===== src/rtl/mux_arb_pkg.sv =====
// Shared constants, state encoding and pointer helper for the 16-way arbiter.
package mux_arb_pkg;

    localparam int NREQ  = 16;
    localparam int SEL_W = 4;

    typedef enum logic {
        ARB_IDLE = 1'b0,
        ARB_HOLD = 1'b1
    } arb_state_t;

    // Next round-robin position; 4-bit overflow gives the 15 -> 0 wrap.
    function automatic logic [SEL_W-1:0] ptr_inc(input logic [SEL_W-1:0] p);
        return p + SEL_W'(1);
    endfunction

endpackage


===== src/rtl/mux16x1.sv =====
// Single-bit 16:1 select; one copy per data bit shares the lane select.
module mux16x1
    import mux_arb_pkg::*;
(
    input  logic [NREQ-1:0]  d,
    input  logic [SEL_W-1:0] s,
    output logic             y
);

    assign y = d[s];

endmodule


===== src/rtl/rr_pick16.sv =====
// Combinational round-robin picker: first requester at or after ptr, wrapping.
module rr_pick16
    import mux_arb_pkg::*;
(
    input  logic [NREQ-1:0]  req,
    input  logic [SEL_W-1:0] ptr,
    output logic             found,
    output logic [SEL_W-1:0] idx
);

    logic [NREQ-1:0]  rot;
    logic [SEL_W-1:0] ofs;

    // Rotate so that bit 0 is the lane at ptr; 4-bit index sum wraps mod 16.
    always_comb begin
        rot = '0;
        for (int k = 0; k < NREQ; k++) begin
            rot[k] = req[ptr + SEL_W'(k)];
        end
    end

    // Lowest set bit of the rotated vector, mapped back to a lane number.
    always_comb begin
        ofs = '0;
        for (int k = NREQ - 1; k >= 0; k--) begin
            if (rot[k]) ofs = SEL_W'(k);
        end
        found = |rot;
        idx   = ptr + ofs;
    end

endmodule


===== src/rtl/mux16_rr_arbiter.sv =====
// Round-robin arbiter sharing one 16:1 data mux; captures the winner's data
// and holds it until the downstream valid/ready handshake completes.
module mux16_rr_arbiter
    import mux_arb_pkg::*;
#(
    parameter int DW        = 1,
    parameter int RESET_PTR = 0
) (
    input  logic               clk,
    input  logic               rst_n,
    input  logic [15:0]        req,
    input  logic [16*DW-1:0]   din,
    output logic [15:0]        gnt,
    output logic [3:0]         sel,
    output logic               out_valid,
    input  logic               out_ready,
    output logic [DW-1:0]      out_data,
    output logic [3:0]         out_src
);

    arb_state_t           state;
    logic [SEL_W-1:0]     ptr;
    logic                 pick_found;
    logic [SEL_W-1:0]     pick_idx;
    logic [DW-1:0][NREQ-1:0] col;
    logic [DW-1:0]        mux_q;

    rr_pick16 u_pick (
        .req   (req),
        .ptr   (ptr),
        .found (pick_found),
        .idx   (pick_idx)
    );

    // The mux is steered by the live pick so data is captured on the grant edge.
    for (genvar b = 0; b < DW; b++) begin : g_bit
        for (genvar i = 0; i < NREQ; i++) begin : g_lane
            assign col[b][i] = din[i*DW + b];
        end
        mux16x1 u_mux (
            .d (col[b]),
            .s (pick_idx),
            .y (mux_q[b])
        );
    end

    // Arbitration FSM with all outputs registered; HOLD ignores req/din.
    always_ff @(posedge clk or negedge rst_n) begin
        if (!rst_n) begin
            state     <= ARB_IDLE;
            ptr       <= SEL_W'(RESET_PTR);
            gnt       <= '0;
            sel       <= '0;
            out_valid <= 1'b0;
            out_data  <= '0;
            out_src   <= '0;
        end else begin
            case (state)
                ARB_IDLE: begin
                    if (pick_found) begin
                        sel       <= pick_idx;
                        out_src   <= pick_idx;
                        gnt       <= NREQ'(1) << pick_idx;
                        out_data  <= mux_q;
                        out_valid <= 1'b1;
                        state     <= ARB_HOLD;
                    end else begin
                        gnt       <= '0;
                        out_valid <= 1'b0;
                    end
                end
                ARB_HOLD: begin
                    if (out_ready) begin
                        out_valid <= 1'b0;
                        gnt       <= '0;
                        ptr       <= ptr_inc(sel);
                        state     <= ARB_IDLE;
                    end
                end
                default: state <= ARB_IDLE;
            endcase
        end
    end

endmodule


===== config.mk =====
export PLATFORM = asap7
export DESIGN_NAME = mux16_rr_arbiter
export DESIGN_NICKNAME = d
export VERILOG_FILES = /design/src/rtl/mux_arb_pkg.sv /design/src/rtl/mux16x1.sv /design/src/rtl/rr_pick16.sv /design/src/rtl/mux16_rr_arbiter.sv
export SDC_FILE = /design/constraint.sdc
export NUM_CORES = 1
export LEC_CHECK = 0
export BUFFER_PORTS_ARGS = -buffer_cell BUFx4_ASAP7_75t_R
export CAP_MARGIN = 25
export CORE_ASPECT_RATIO = 1.1
export CORE_UTILIZATION = 60
export CORNER = TC
export CTS_CLUSTER_DIAMETER = 15
export DETAILED_ROUTE_END_ITERATION = 6
export PLACE_DENSITY = 0.85
export SLEW_MARGIN = 20
export SYNTH_ARGS = -nofsm -noshare
export SYNTH_HDL_FRONTEND = slang
export SYNTH_SLANG_ARGS = --single-unit

===== constraint.sdc =====
# times in ps, capacitances in fF
create_clock -name clk -period 1890 [get_ports clk]
set_clock_uncertainty 20 [all_clocks]
set_input_delay 189 -clock clk [delete_from_list [all_inputs] [get_ports clk]]
set_output_delay 189 -clock clk [all_outputs]
set_load 1 [all_outputs]

Yosys cells after proc, flatten, opt, wreduce, memory -nomap -nowiden
Cells that the tools add are included.
{"block": "totals", "ff_bits": 27, "output_inout_bits": 26, "inputBits": 35, "elab_cells": 104}
{"block": "op_classes", "n_reduce_logical": 3, "bitwise_logic": 1, "n_eq_ne": 1, "shift": 1, "order_cmp": 17, "n_addsub": 17, "n_mux": 58}
{"operator": "$lt 4x5->1 const B", "count": 17}
{"operator": "$bmux 1 s4", "count": 17}
{"operator": "$mux 4", "count": 16}
{"operator": "$add 4x4->4 const B", "count": 8}
{"operator": "$mux 16", "count": 2}
{"operator": "$pmux 16 s2", "count": 1}
{"operator": "$mux 1", "count": 20}
{"operator": "$add 4x3->4 const B", "count": 4}
{"operator": "$reduce_or 16->1", "count": 1}
{"operator": "$shl 1x4->16 const A", "count": 1}
{"operator": "$add 4x1->4 const B", "count": 2}
{"operator": "$add 4x2->4 const B", "count": 2}
{"operator": "$add 4x4->4", "count": 1}
{"operator": "$pmux 1 s2", "count": 2}
{"operator": "$reduce_and 2->1", "count": 2}
{"operator": "$ne 2x2->1 const B", "count": 1}
{"operator": "$not 1->1", "count": 1}

Longest topological paths before layout
Gate-level depths: netlist of run 1.
{"block": "depth", "depth_word": 23, "depth_mapped": 19, "mapped_depth_nobuf": 16}

Modules after synthesis
A second synthesis of run 1 with hierarchy kept.
{"block": "hier_totals", "hier_cells": 386, "hier_area_um2": 47.545}
{"module": "rr_pick16", "cells_each": 239, "instances": 1, "seq_area_each_um2": 0.000, "area_per_inst_um2": 27.206}
{"module": "mux16_rr_arbiter", "cells_each": 112, "instances": 1, "seq_area_each_um2": 10.235, "area_per_inst_um2": 17.277}
{"module": "mux16x1", "cells_each": 35, "instances": 1, "seq_area_each_um2": 0.000, "area_per_inst_um2": 3.062}

Worst setup path after synthesis of run 1
No wires, ideal clock.
{"block": "synth_timing", "path_kind": "input port to flip-flop", "start": "input port req[13]", "end": "register out_data", "setup_time_ps": 21.2, "setup_slack_ps": 1190.6, "t_arrival_ps": 658.1, "cell_stages": 17, "n_path_buf": 1, "required_ps": 1848.8, "cell_sequence": "AND2x2 > AO211x2 > AND3x1 > OR3x1 > OA211x2 > OA221x2 > OA222x2 > AO21x2 > AND2x2 > FAx1 > XOR2x2 > XNOR2x2 > INVx1 > BUFx2 > OR4x1 > AND4x1 > AO221x1"}
{"block": "synth_via", "elab_chain_len": 21, "elab_cells_between_ends": 53, "classes_between": "1 x add/sub; 50 x mux; 2 x reduce/logical"}
{"item": "start, declared", "line": "mux16_rr_arbiter.sv:11", "source": "input logic [15:0] req,"}
{"item": "$bmux 1 s4", "line": "rr_pick16.sv:18", "source": "rot[k] = req[ptr + SEL_W'(k)];"}
{"item": "$mux 1 (implied by the code)", "line": "rr_pick16.sv:18"}
{"item": "$mux 4 (16 in a row)", "line": "rr_pick16.sv:26", "source": "if (rot[k]) ofs = SEL_W'(k);"}
{"item": "$add 4x4->4", "line": "rr_pick16.sv:29", "source": "idx = ptr + ofs;"}
{"item": "$bmux 1 s4", "line": "mux16x1.sv:10", "source": "assign y = d[s];"}
{"item": "$mux 1 (implied by the code)", "line": "mux16x1.sv:10"}
{"item": "end signal, assigned", "line": "mux16_rr_arbiter.sv:64", "source": "out_data <= mux_q;"}
{"item": "end, declared", "line": "mux16_rr_arbiter.sv:17", "source": "output logic [DW-1:0] out_data,"}
Parallel ways exist; a longest one is shown, timed or not. The select of a mux whose other input is x is not followed.
A chain may end at the register's enable or synchronous reset.

Final worst setup path of run 1
{"block": "layout_timing", "start": "register ptr[0]", "end": "register out_data"}
{"block": "layout_via", "elab_chain_len": 22, "elab_cells_between_ends": 68, "classes_between": "16 x add/sub; 50 x mux; 2 x reduce/logical"}
{"item": "start, declared", "line": "mux16_rr_arbiter.sv:22", "source": "logic [SEL_W-1:0] ptr;"}
{"item": "start signal, assigned", "line": "mux16_rr_arbiter.sv:51", "source": "ptr <= SEL_W'(RESET_PTR);"}
{"item": "start signal, assigned", "line": "mux16_rr_arbiter.sv:76", "source": "ptr <= ptr_inc(sel);"}
{"item": "$add 4x4->4", "line": "rr_pick16.sv:18"}
{"item": "$bmux 1 s4", "line": "rr_pick16.sv:18"}
{"item": "$mux 1 (implied by the code)", "line": "rr_pick16.sv:18"}
{"item": "$mux 4 (16 in a row)", "line": "rr_pick16.sv:26"}
{"item": "$add 4x4->4", "line": "rr_pick16.sv:29"}
{"item": "$bmux 1 s4", "line": "mux16x1.sv:10"}
{"item": "$mux 1 (implied by the code)", "line": "mux16x1.sv:10"}
Parallel ways exist; a longest one is shown, timed or not. The select of a mux whose other input is x is not followed.

==> results of run 1 <==
-- worst min-delay path by stage --
| stage | from | to | slack (ps) | cells past startpoint |
|---|---|---|---|---|
| global placement | gnt[12] | gnt[12] | 48 | 2 |
| detailed placement | gnt[9] | gnt[9] | 48 | 2 |
| global route | gnt[14] | gnt[14] | 48 | 2 |
| floorplan | gnt[0] | gnt[0] | 50 | 2 |
| finish | gnt[14] | gnt[14] | 46 | 2 |
| CTS | gnt[9] | gnt[9] | 47 | 2 |
-- worst max-delay path, stage by stage (launching register included) --
cell	delay, ps
DFFASRHQNx1	92
BUFx3	68
AND3x2	44
XNOR2x2	48
AND3x1	23
OR3x1	35
OA211x2	40
OA221x2	32
OA222x2	32
AO21x2	32
AND2x2	27
FAx1	26
XOR2x2	31
XNOR2x2	54
INVx1	55
OR4x1	29
AND5x1	37
AO221x1	28
-- per-layer routing --
| metal | GRT usage, % | routed length [microns] |
|---|---|---|
| M2 | 23.1 | 354 |
| M3 | 22.4 | 522 |
| M4 | 2.60 | 118 |
| M5 | 2.18 | 32 |
| M6 | 0 | 0 |
| M7 | 0 | 0 |
-- registers in the layout, indices dropped and copies added, names as in the netlist --
| name | cells |
|---|---|
| out_src | 4 |
| gnt | 16 |
| state | 1 |
| out_data | 1 |
| ptr | 4 |
| out_valid | 1 |
-- kinds of logic after synthesis --
family	Yosys count	share of synthesized area [%]
AOI/OAI and AO/OA	112	30.0
xor gates and xnor gates	26	8.99
adders and majority gates	1	0.437
buffers and inverters	69	8.71
DFF	27	21.9
other	1	0.0937
and+or+nand+nor	144	29.9
-- synthesized netlist by cell type (all sizes together) --
library cell / number / share of area, %
AND2: 23 / 4.3
AND3: 20 / 3.8
AND4: 5 / 1.1
AND5: 2 / 0.50
AO21: 21 / 4.0
AO211: 6 / 3.0
AO22: 4 / 1.1
AO221: 3 / 0.94
AO32: 16 / 4.0
AOI21: 2 / 0.50
AOI211: 9 / 3.4
AOI22: 2 / 0.62
BUF: 25 / 4.6
DFFASRHQN: 27 / 22
FA: 1 / 0.44
INV: 44 / 4.2
NAND2: 27 / 5.2
NAND3: 10 / 3.4
NOR2: 9 / 1.7
NOR3: 3 / 1.0
OA21: 11 / 2.4
OA211: 29 / 7.2
OA22: 2 / 0.62
OA221: 1 / 0.50
OA222: 1 / 0.37
OAI21: 4 / 1.0
OAI22: 1 / 0.31
OR2: 4 / 0.75
OR3: 30 / 5.6
OR4: 10 / 2.2
OR5: 1 / 0.25
TIEHI: 1 / 0.094
XNOR2: 22 / 7.6
XOR2: 4 / 1.4
-- metrics by stage --
step | area (sq um) | util [%] | hold slack [ps]
after global placement | 53.9 | 72.3 | 47.8
after global routing | 54.5 | 73.1 | 47.7
after detailed placement | 53.9 | 72.3 | 48.4
final | 54.5 | 73.1 | 46.3
after floorplan | 47.8 | - | 50.3
after CTS | 54.3 | 72.9 | 46.6
-- area by class of cell --
class	count	area (sq um)
clock buffer	4	0.423
fill	409	20.1
inverter	44	1.94
multi-input combinational	283	32.3
sequential	27	10.2
tap	66	1.92
tie	27	1.18
timing repair buffer	64	6.47
==> reports/qor.txt, run 1 <==
DRC: 0
core region area: 74.6 sq um
r2r endpoint: out_data
ratio of cells with drive above 1 in the final layout: 38.8%
Avg Cell Area, Syn: 0.123 sq um
Area growth, synth to finish: 16.8%
Tmin final: 779 ps
R2R cell count: 17
Slew @ Worst Pin: 174 ps
mapped cell area: 46.7 sq um
Std-Cell Rows: 33
number of top-level pins: 61
clock transition at the registers of the reported paths: 48 ps
DR WL/cell: 1.99 microns
Num CTS Buffers: 3
largest net degree at the start of global routing: 41
number of global-route vias before repair: 3482
RR Startpoint: ptr[0]
Final TNS setup: 0 ps
clock buffer depth: 2
Root Buffer: BUFx2
Seq cells post-synth: 27
slew margin rel.: 45.6%
status: finished, final reports clean
deepest level of the CTS H-tree: 1
Synth cell types: 42
Gate Count Post-Synth: 380
Via density: 7.66
post-DP HPWL: 826 microns
final hold vios: 0
first-pass GRT wire length: 1610 microns
final worst slack: 1111 ps
critical path arrival: 798 ps
Routed WL: 1030 microns
Critical Path End Type: flip-flop
NumNets Final: 486
post-CTS sizing: 0
Pins Over Slew Limit: 0
Fmax achieved: 1.28 GHz
crit path capture: out_data
Die ar.: 117 sq um
chip width: 10.4 microns
total number of yosys warnings: 1
hold_buf cts: 0
Die Span Y: 11.3 microns
TritonRoute pass-1 iters: 4
Initial Util: 62.6%
Max-Cap Viols: 0
Antenna Cells: 0
most common cell after layout, fill and taps aside: BUFx4
total track usage: 10.4%
setup bufs post-CTS: 0
Cells after DPL: 509
worst-skew pair later-pin latency: 51 ps
CP Class: flip-flop to flip-flop
Non-Filler Instances: 515
CP required: 1909 ps
Setup WS pre-CTS: 1053 ps
Reg2Reg Setup Slack: 1111 ps
total number of vias: 3943
grt ovf: 0
CP startpoint: ptr[0]
crit path max fanout: 40
commonest non-fill, non-tap cells in the layout: BUFx4, INVx1, OR3x1, OA211x2
sequential area share after synthesis: 21.9%
Port Buffer Count: 60
critical path startpoint category: flip-flop
Hold Path Class: flip-flop to flip-flop
RSZ-0062 raised after global routing: false
Routed Antenna Nets: 0
clock sinks: 27
fin crit share: 41.2%
CTS tree: done
# setup viols final: 0
Placer Congestion: 0.638
Iter 0 DRT Violations: 50
Power of run 1 is not shown: default switching activity piles up to over one toggle a cycle in this logic, so the estimate is an artifact.
==> inputs of run 2 (changes only) <==
- ABC_AREA: unset -> 1
- CORE_UTILIZATION: 60 -> 59
- PLACE_DENSITY: 0.85 -> 0.83
- clock period: 1890 -> 720 ps (I/O delays scaled with it)
==> reports/qor.txt, run 2 <==
r2r endpoint: out_data
# setup viols final: 0 (unchanged)
max reg flops: 16 (unchanged)
most common cell after layout, fill and taps aside: INVx1
Antenna Cells: 0 (unchanged)
total track usage: 10.4% (about the same)
CP required: 742 ps (-1167 ps)
Avg Cell Area, Syn: 0.111 sq um (-9.5%)
Iter 0 DRT Violations: 71 (+42%)
RSZ-0062 raised after global routing: false
ratio of cells with drive above 1 in the final layout: 29.6% (-9.2 points)
chip width: 11.0 microns (+5.2%)
Num CTS Buffers: 3 (unchanged)
final hold vios: 0 (unchanged)
R2R cell count: 24 (+7)
Initial Util: 60.1% (-2.5 points)
Slew @ Worst Pin: 109 ps (-64.9 ps)
RR Startpoint: ptr[1]
Final TNS setup: 0 ps (unchanged)
M3 routed WL: 550 microns (+5.4%)
Setup WS pre-CTS: 22.9 ps (-1030 ps)
Root Buffer: BUFx2
Seq cells post-synth: 27 (unchanged)
Synth top area share: 19.7% (-2.2 points)
clock transition at the registers of the reported paths: 51 ps (+3 ps)
top cells by area, synth: DFFASRHQNx1, OAI21x1, AOI21x1
Area growth, synth to finish: 16.1%
mapped cell area: 52.0 sq um (+11%)
wire length on M2: 389 microns (+9.9%)
crit path max fanout: 12 (-70%)
Port Buffer Count: 60 (unchanged)
Post-DP Area: 59.7 sq um (+11%)
DRC: 0 (unchanged)
CTS tree: done
critical path startpoint category: flip-flop
Pins Over Slew Limit: 0 (unchanged)
Routed Antenna Nets: 0 (unchanged)
most common cell in the netlist: INVx1
routed wl M4: 117 microns (-0.85%)
Top reg by flops: gnt
fin crit share: 95.4% (+54 points)
NumNets Final: 585 (+20%)
clock sinks: 27 (unchanged)
DR WL/cell: 1.78 microns (-11%)
status: finished, final reports clean
Gate Count Post-Synth: 468 (+23%)
TritonRoute pass-1 iters: 4 (unchanged)
cell taking the most area after synthesis: DFFASRHQNx1
Tmin final: 687 ps (-92.5 ps)
Die Span Y: 11.8 microns (+5.3%)
Max-Cap Viols: 0 (unchanged)
Die ar.: 130 sq um (+11%)
Reg2Reg Setup Slack: 33 ps (-1078 ps)
post-DP HPWL: 944 microns (+14%)
deepest level of the CTS H-tree: 1 (unchanged)
grt ovf: 0 (unchanged)
number of top-level pins: 61 (unchanged)
Commonest cells post-synth: INVx1, OAI21x1, AOI21x1
sequential area share after synthesis: 19.7% (-2.2 points)
Hold Path Class: input pin to async pin
Critical Path End Type: flip-flop
total number of yosys warnings: 1 (unchanged)
biggest regs: gnt x16, out_src x4, ptr x4
number of global-route vias before repair: 3980 (+14%)
Std-Cell Rows: 36 (+9.1%)
largest net degree at the start of global routing: 28 (-32%)
FFs w/ async S/R, synth: 100% (unchanged)
Routed WL: 1100 microns (+7.3%)
CP Class: flip-flop to flip-flop
total number of vias: 4189 (+6.2%)
final worst slack: 33.2 ps (-1078 ps)
first-pass GRT wire length: 1790 microns (+11%)
worst-skew pair later-pin latency: 54 ps (+3 ps)
slew margin rel.: 65.9% (+20 points)
critical path arrival: 709 ps (-89 ps)
Fmax achieved: 1.46 GHz (+13%)
clock buffer depth: 2 (unchanged)
Via density: 6.76 (-12%)
Placer Congestion: 0.601 (-5.8%)
commonest non-fill, non-tap cells in the layout: INVx1, OAI21x1, BUFx4, AOI21x1, NOR2x1
final core utilization: 69.7% (-3.4 points)
core region area: 86.6 sq um (+16%)
design area: 60.4 sq um (+11%)
Synth Flop Type: DFFASRHQNx1
Synth cell types: 34 (-19%)
## run 2: worst max-delay path by stage
| stage | from | end |
|---|---|---|
| floorplan | ptr[0] | out_data |
| CTS | ptr[0] | out_data |
| detailed placement | ptr[0] | out_data |
| global route | ptr[1] | out_data |
| finish | ptr[1] | out_data |
| global placement | ptr[0] | out_data |
## run 2: worst max-delay path, cell delays in order, from the launching register on
cell	delay (ps)
DFFASRHQNx1	95
INVx1	24
BUFx3	38
AO21x1	31
XOR2x2	35
INVx1	25
OAI21x1	17
NAND2x1	20
OAI21x1	15
AOI21x1	14
OAI21x1	12
AOI21x1	15
OAI21x1	12
AOI21x1	15
OAI21x1	17
NAND3x2	32
INVx1	23
FAx1	54
BUFx3	27
INVx1	42
OA21x2	36
NAND2x1	10
NAND2x1	13
AOI21x1	14
AOI21x1	14
## run 2: cell families after synthesis
logic type	Yosys count	synth area share, %
other	1	0.0841
AO/OA/AOI/OAI	170	36.2
buffers and inverters	102	11.6
flip-flops	27	19.7
AND/OR/NAND/NOR	153	27.6
adder cells (fa/ha/maj)	1	0.392
XOR/XNOR	14	4.37
## run 2: layout make-up
cell class | instances | area (sq um)
Multi-Input combinational cell | 338 | 35.7
Fill cell | 476 | 26.2
Sequential cell | 27 | 10.2
Timing Repair Buffer | 71 | 7.19
Inverter | 81 | 3.69
Tap cell | 72 | 2.10
Tie cell | 27 | 1.18
Clock buffer | 3 | 0.219
Clock inverter | 1 | 0.0875
## run 2: timing repair
action | CTS | global route
hold buffers | 0 | 1
setup buffers | 0 | 3
setup endpoints to repair | 0 | 1
gates resized for setup | 0 | 0
endpoints found under the hold margin | 0 | 3
## run 2: metal layers
metal | part of all wire [%] | track usage (%) | vias to the layer above
M1 | - | - | 1649
M2 | 35 | 24.5 | 2215
M3 | 50 | 21.7 | 275
M4 | 11 | 1.63 | 50
M5 | 4.0 | 2.59 | 0
M6 | 0 | 0 | 0
M7 | 0 | 0 | -
## run 2: through the flow
step	std cells	hold slack (ps)
floorplan	494	30.8
global placement	612	47.4
detailed placement	612	47.9
CTS	616	0.0989
global route	620	15.6
finish	620	15.2
Power of run 2 is left out for the same reason.
==> inputs of run 3 (changes only) <==
- ABC_AREA: 1 -> 0
- CORE_UTILIZATION: 59 -> 58
==> reports/qor.txt, run 3 (synthesized netlist as in run 1, its figures left out) <==
Hold Path Class: input pin to async pin
Post-DP Area: 54.9 sq um (-8.1%)
Area growth, synth to finish: 18.3%
area of the multi-input gates: 32.3 sq um (-9.4%)
critical path arrival: 721 ps (+12 ps)
grt ovf: 0 (unchanged)
Placer Congestion: 0.626 (+4.2%)
Critical Path End Type: flip-flop
final hold vios: 0 (unchanged)
R2R cell count: 17 (-29%)
Root Buffer: BUFx2
setup bufs post-CTS: 0 (unchanged)
CP Class: flip-flop to flip-flop
post-DP HPWL: 879 microns (-6.8%)
most common cell after layout, fill and taps aside: BUFx4
Via density: 7.50 (+11%)
Die Span Y: 11.4 microns (-3.7%)
routed wl M4: 129 microns (+10%)
Routed WL: 1060 microns (-4.0%)
DR WL/cell: 2.02 microns (+14%)
Std-Cell Rows: 34 (-5.6%)
CP required: 735 ps (-7 ps)
total number of vias: 3932 (-6.1%)
Die ar.: 120 sq um (-7.2%)
first-pass GRT wire length: 1670 microns (-6.5%)
Iter 0 DRT Violations: 60 (-15%)
RR Startpoint: ptr[1]
worst-skew pair later-pin latency: 51 ps (-3 ps)
number of top-level pins: 61 (unchanged)
M3 routed WL: 563 microns (+2.4%)
Final TNS setup: 0 ps (unchanged)
CTS tree: done
crit path max fanout: 19 (+7)
DRC: 0 (unchanged)
TritonRoute pass-1 iters: 4 (unchanged)
clock buffer depth: 2 (unchanged)
NumNets Final: 493 (-16%)
# setup viols final: 0 (unchanged)
critical path startpoint category: flip-flop
clock sinks: 27 (unchanged)
slew margin rel.: 63.5% (-2.4 points)
biggest regs: gnt x16, out_src x4, ptr x4
fin crit share: 98.0% (+2.6 points)
Tmin final: 706 ps (+19.0 ps)
RSZ-0062 raised after global routing: false
slowest CP cell: DFFASRHQNx1
Fmax achieved: 1.42 GHz (-2.7%)
ratio of cells with drive above 1 in the final layout: 39.7% (+10 points)
most frequent CP cell: OA211x2
Num CTS Buffers: 3 (unchanged)
Filler Cell Count: 429 (-9.9%)
Slew @ Worst Pin: 117 ps (+7.62 ps)
Reg area: 10.2 sq um (unchanged)
Port Buffer Count: 60 (unchanged)
total track usage: 10.5% (+0.078 points)
Max stage delay on crit path: 98 ps (+3 ps)
Initial Util: 60.0% (-0.066 points)
wire length on M2: 318 microns (-18%)
status: finished, final reports clean
Top reg by flops: gnt
Max-Cap Viols: 0 (unchanged)
largest net degree at the start of global routing: 28 (unchanged)
clock transition at the registers of the reported paths: 43 ps (-8 ps)
CP startpoint: ptr[1]
max reg flops: 16 (unchanged)
Routed Antenna Nets: 0 (unchanged)
number of global-route vias before repair: 3644 (-8.4%)
core region area: 77.8 sq um (-10%)
Pins Over Slew Limit: 0 (unchanged)
crit-path cells: INVx2 -> OA211x2 -> OR3x1 -> OA211x2 -> OR2x2 -> OA221x2 -> OA222x2 -> AO21x2 -> AND2x2 -> FAx1 -> XOR2x2 -> XNOR2x2 -> INVx1 -> BUFx3 -> OR4x1 -> AND4x1 -> AO221x1
deepest level of the CTS H-tree: 1 (unchanged)
Antenna Cells: 0 (unchanged)
design area: 55.2 sq um (-8.5%)
chip width: 10.6 microns (-3.6%)
commonest non-fill, non-tap cells in the layout: BUFx4, INVx1, OR3x1, OA211x2
-- run 3: worst paths after layout --
kind	end	slack (ps)
hold / removal	out_src[1]	16
setup reg to reg	out_data	14
min in group clk	ptr[3]	34
max in group asynchronous	gnt[8]	635
hold reg to reg	gnt[8]	47
setup / recovery	out_data	14
-- run 3: metal layers --
layer / vias to the layer above / part of all wire, % / global-route usage (%)
M7: - / 0 / 0
M6: 0 / 0 / 0
M5: 0 / 4.3 / 3.22
M4: 55 / 12 / 2.36
M3: 305 / 53 / 23.4
M2: 2073 / 30 / 21.5
M1: 1499 / - / -
-- run 3: layout make-up --
class | instances | area share (%)
clock buffers | 4 | 0.528
inverters | 44 | 3.51
multi-input cells | 283 | 58.6
flip-flops and latches | 27 | 18.5
well taps | 68 | 3.59
tie cells | 27 | 2.14
repair buffers | 71 | 13.1
-- run 3: metrics by stage --
step / cells / worst slack, ps / utilization, % / hold WS, ps
floorplan: 406 / 88.8 / - / 30.8
global placement: 519 / 39.8 / 70.5 / 48.8
detailed placement: 519 / 29.1 / 70.5 / 48.9
CTS: 523 / 20.0 / 70.9 / 1.98
global route: 524 / 0.117 / 70.9 / 15.9
finish: 524 / 14.2 / 70.9 / 16.4
-- run 3: worst max-delay path, delay by kind of cell (launching register included) --
kind	cells	cell delay (ps)
AO/OA/AOI/OAI	6	216
buffers and inverters	3	103
XOR/XNOR	2	83
AND/OR/NAND/NOR	5	138
flip-flops	1	98
adder cells (fa/ha/maj)	1	26
-- run 3: what timing repair did --
action,CTS,global route
setup endpoints to repair,0,0
hold buffers,0,1
endpoints found under the hold margin,0,1
gates resized for setup,0,0
Power of run 3 is left out for the same reason.
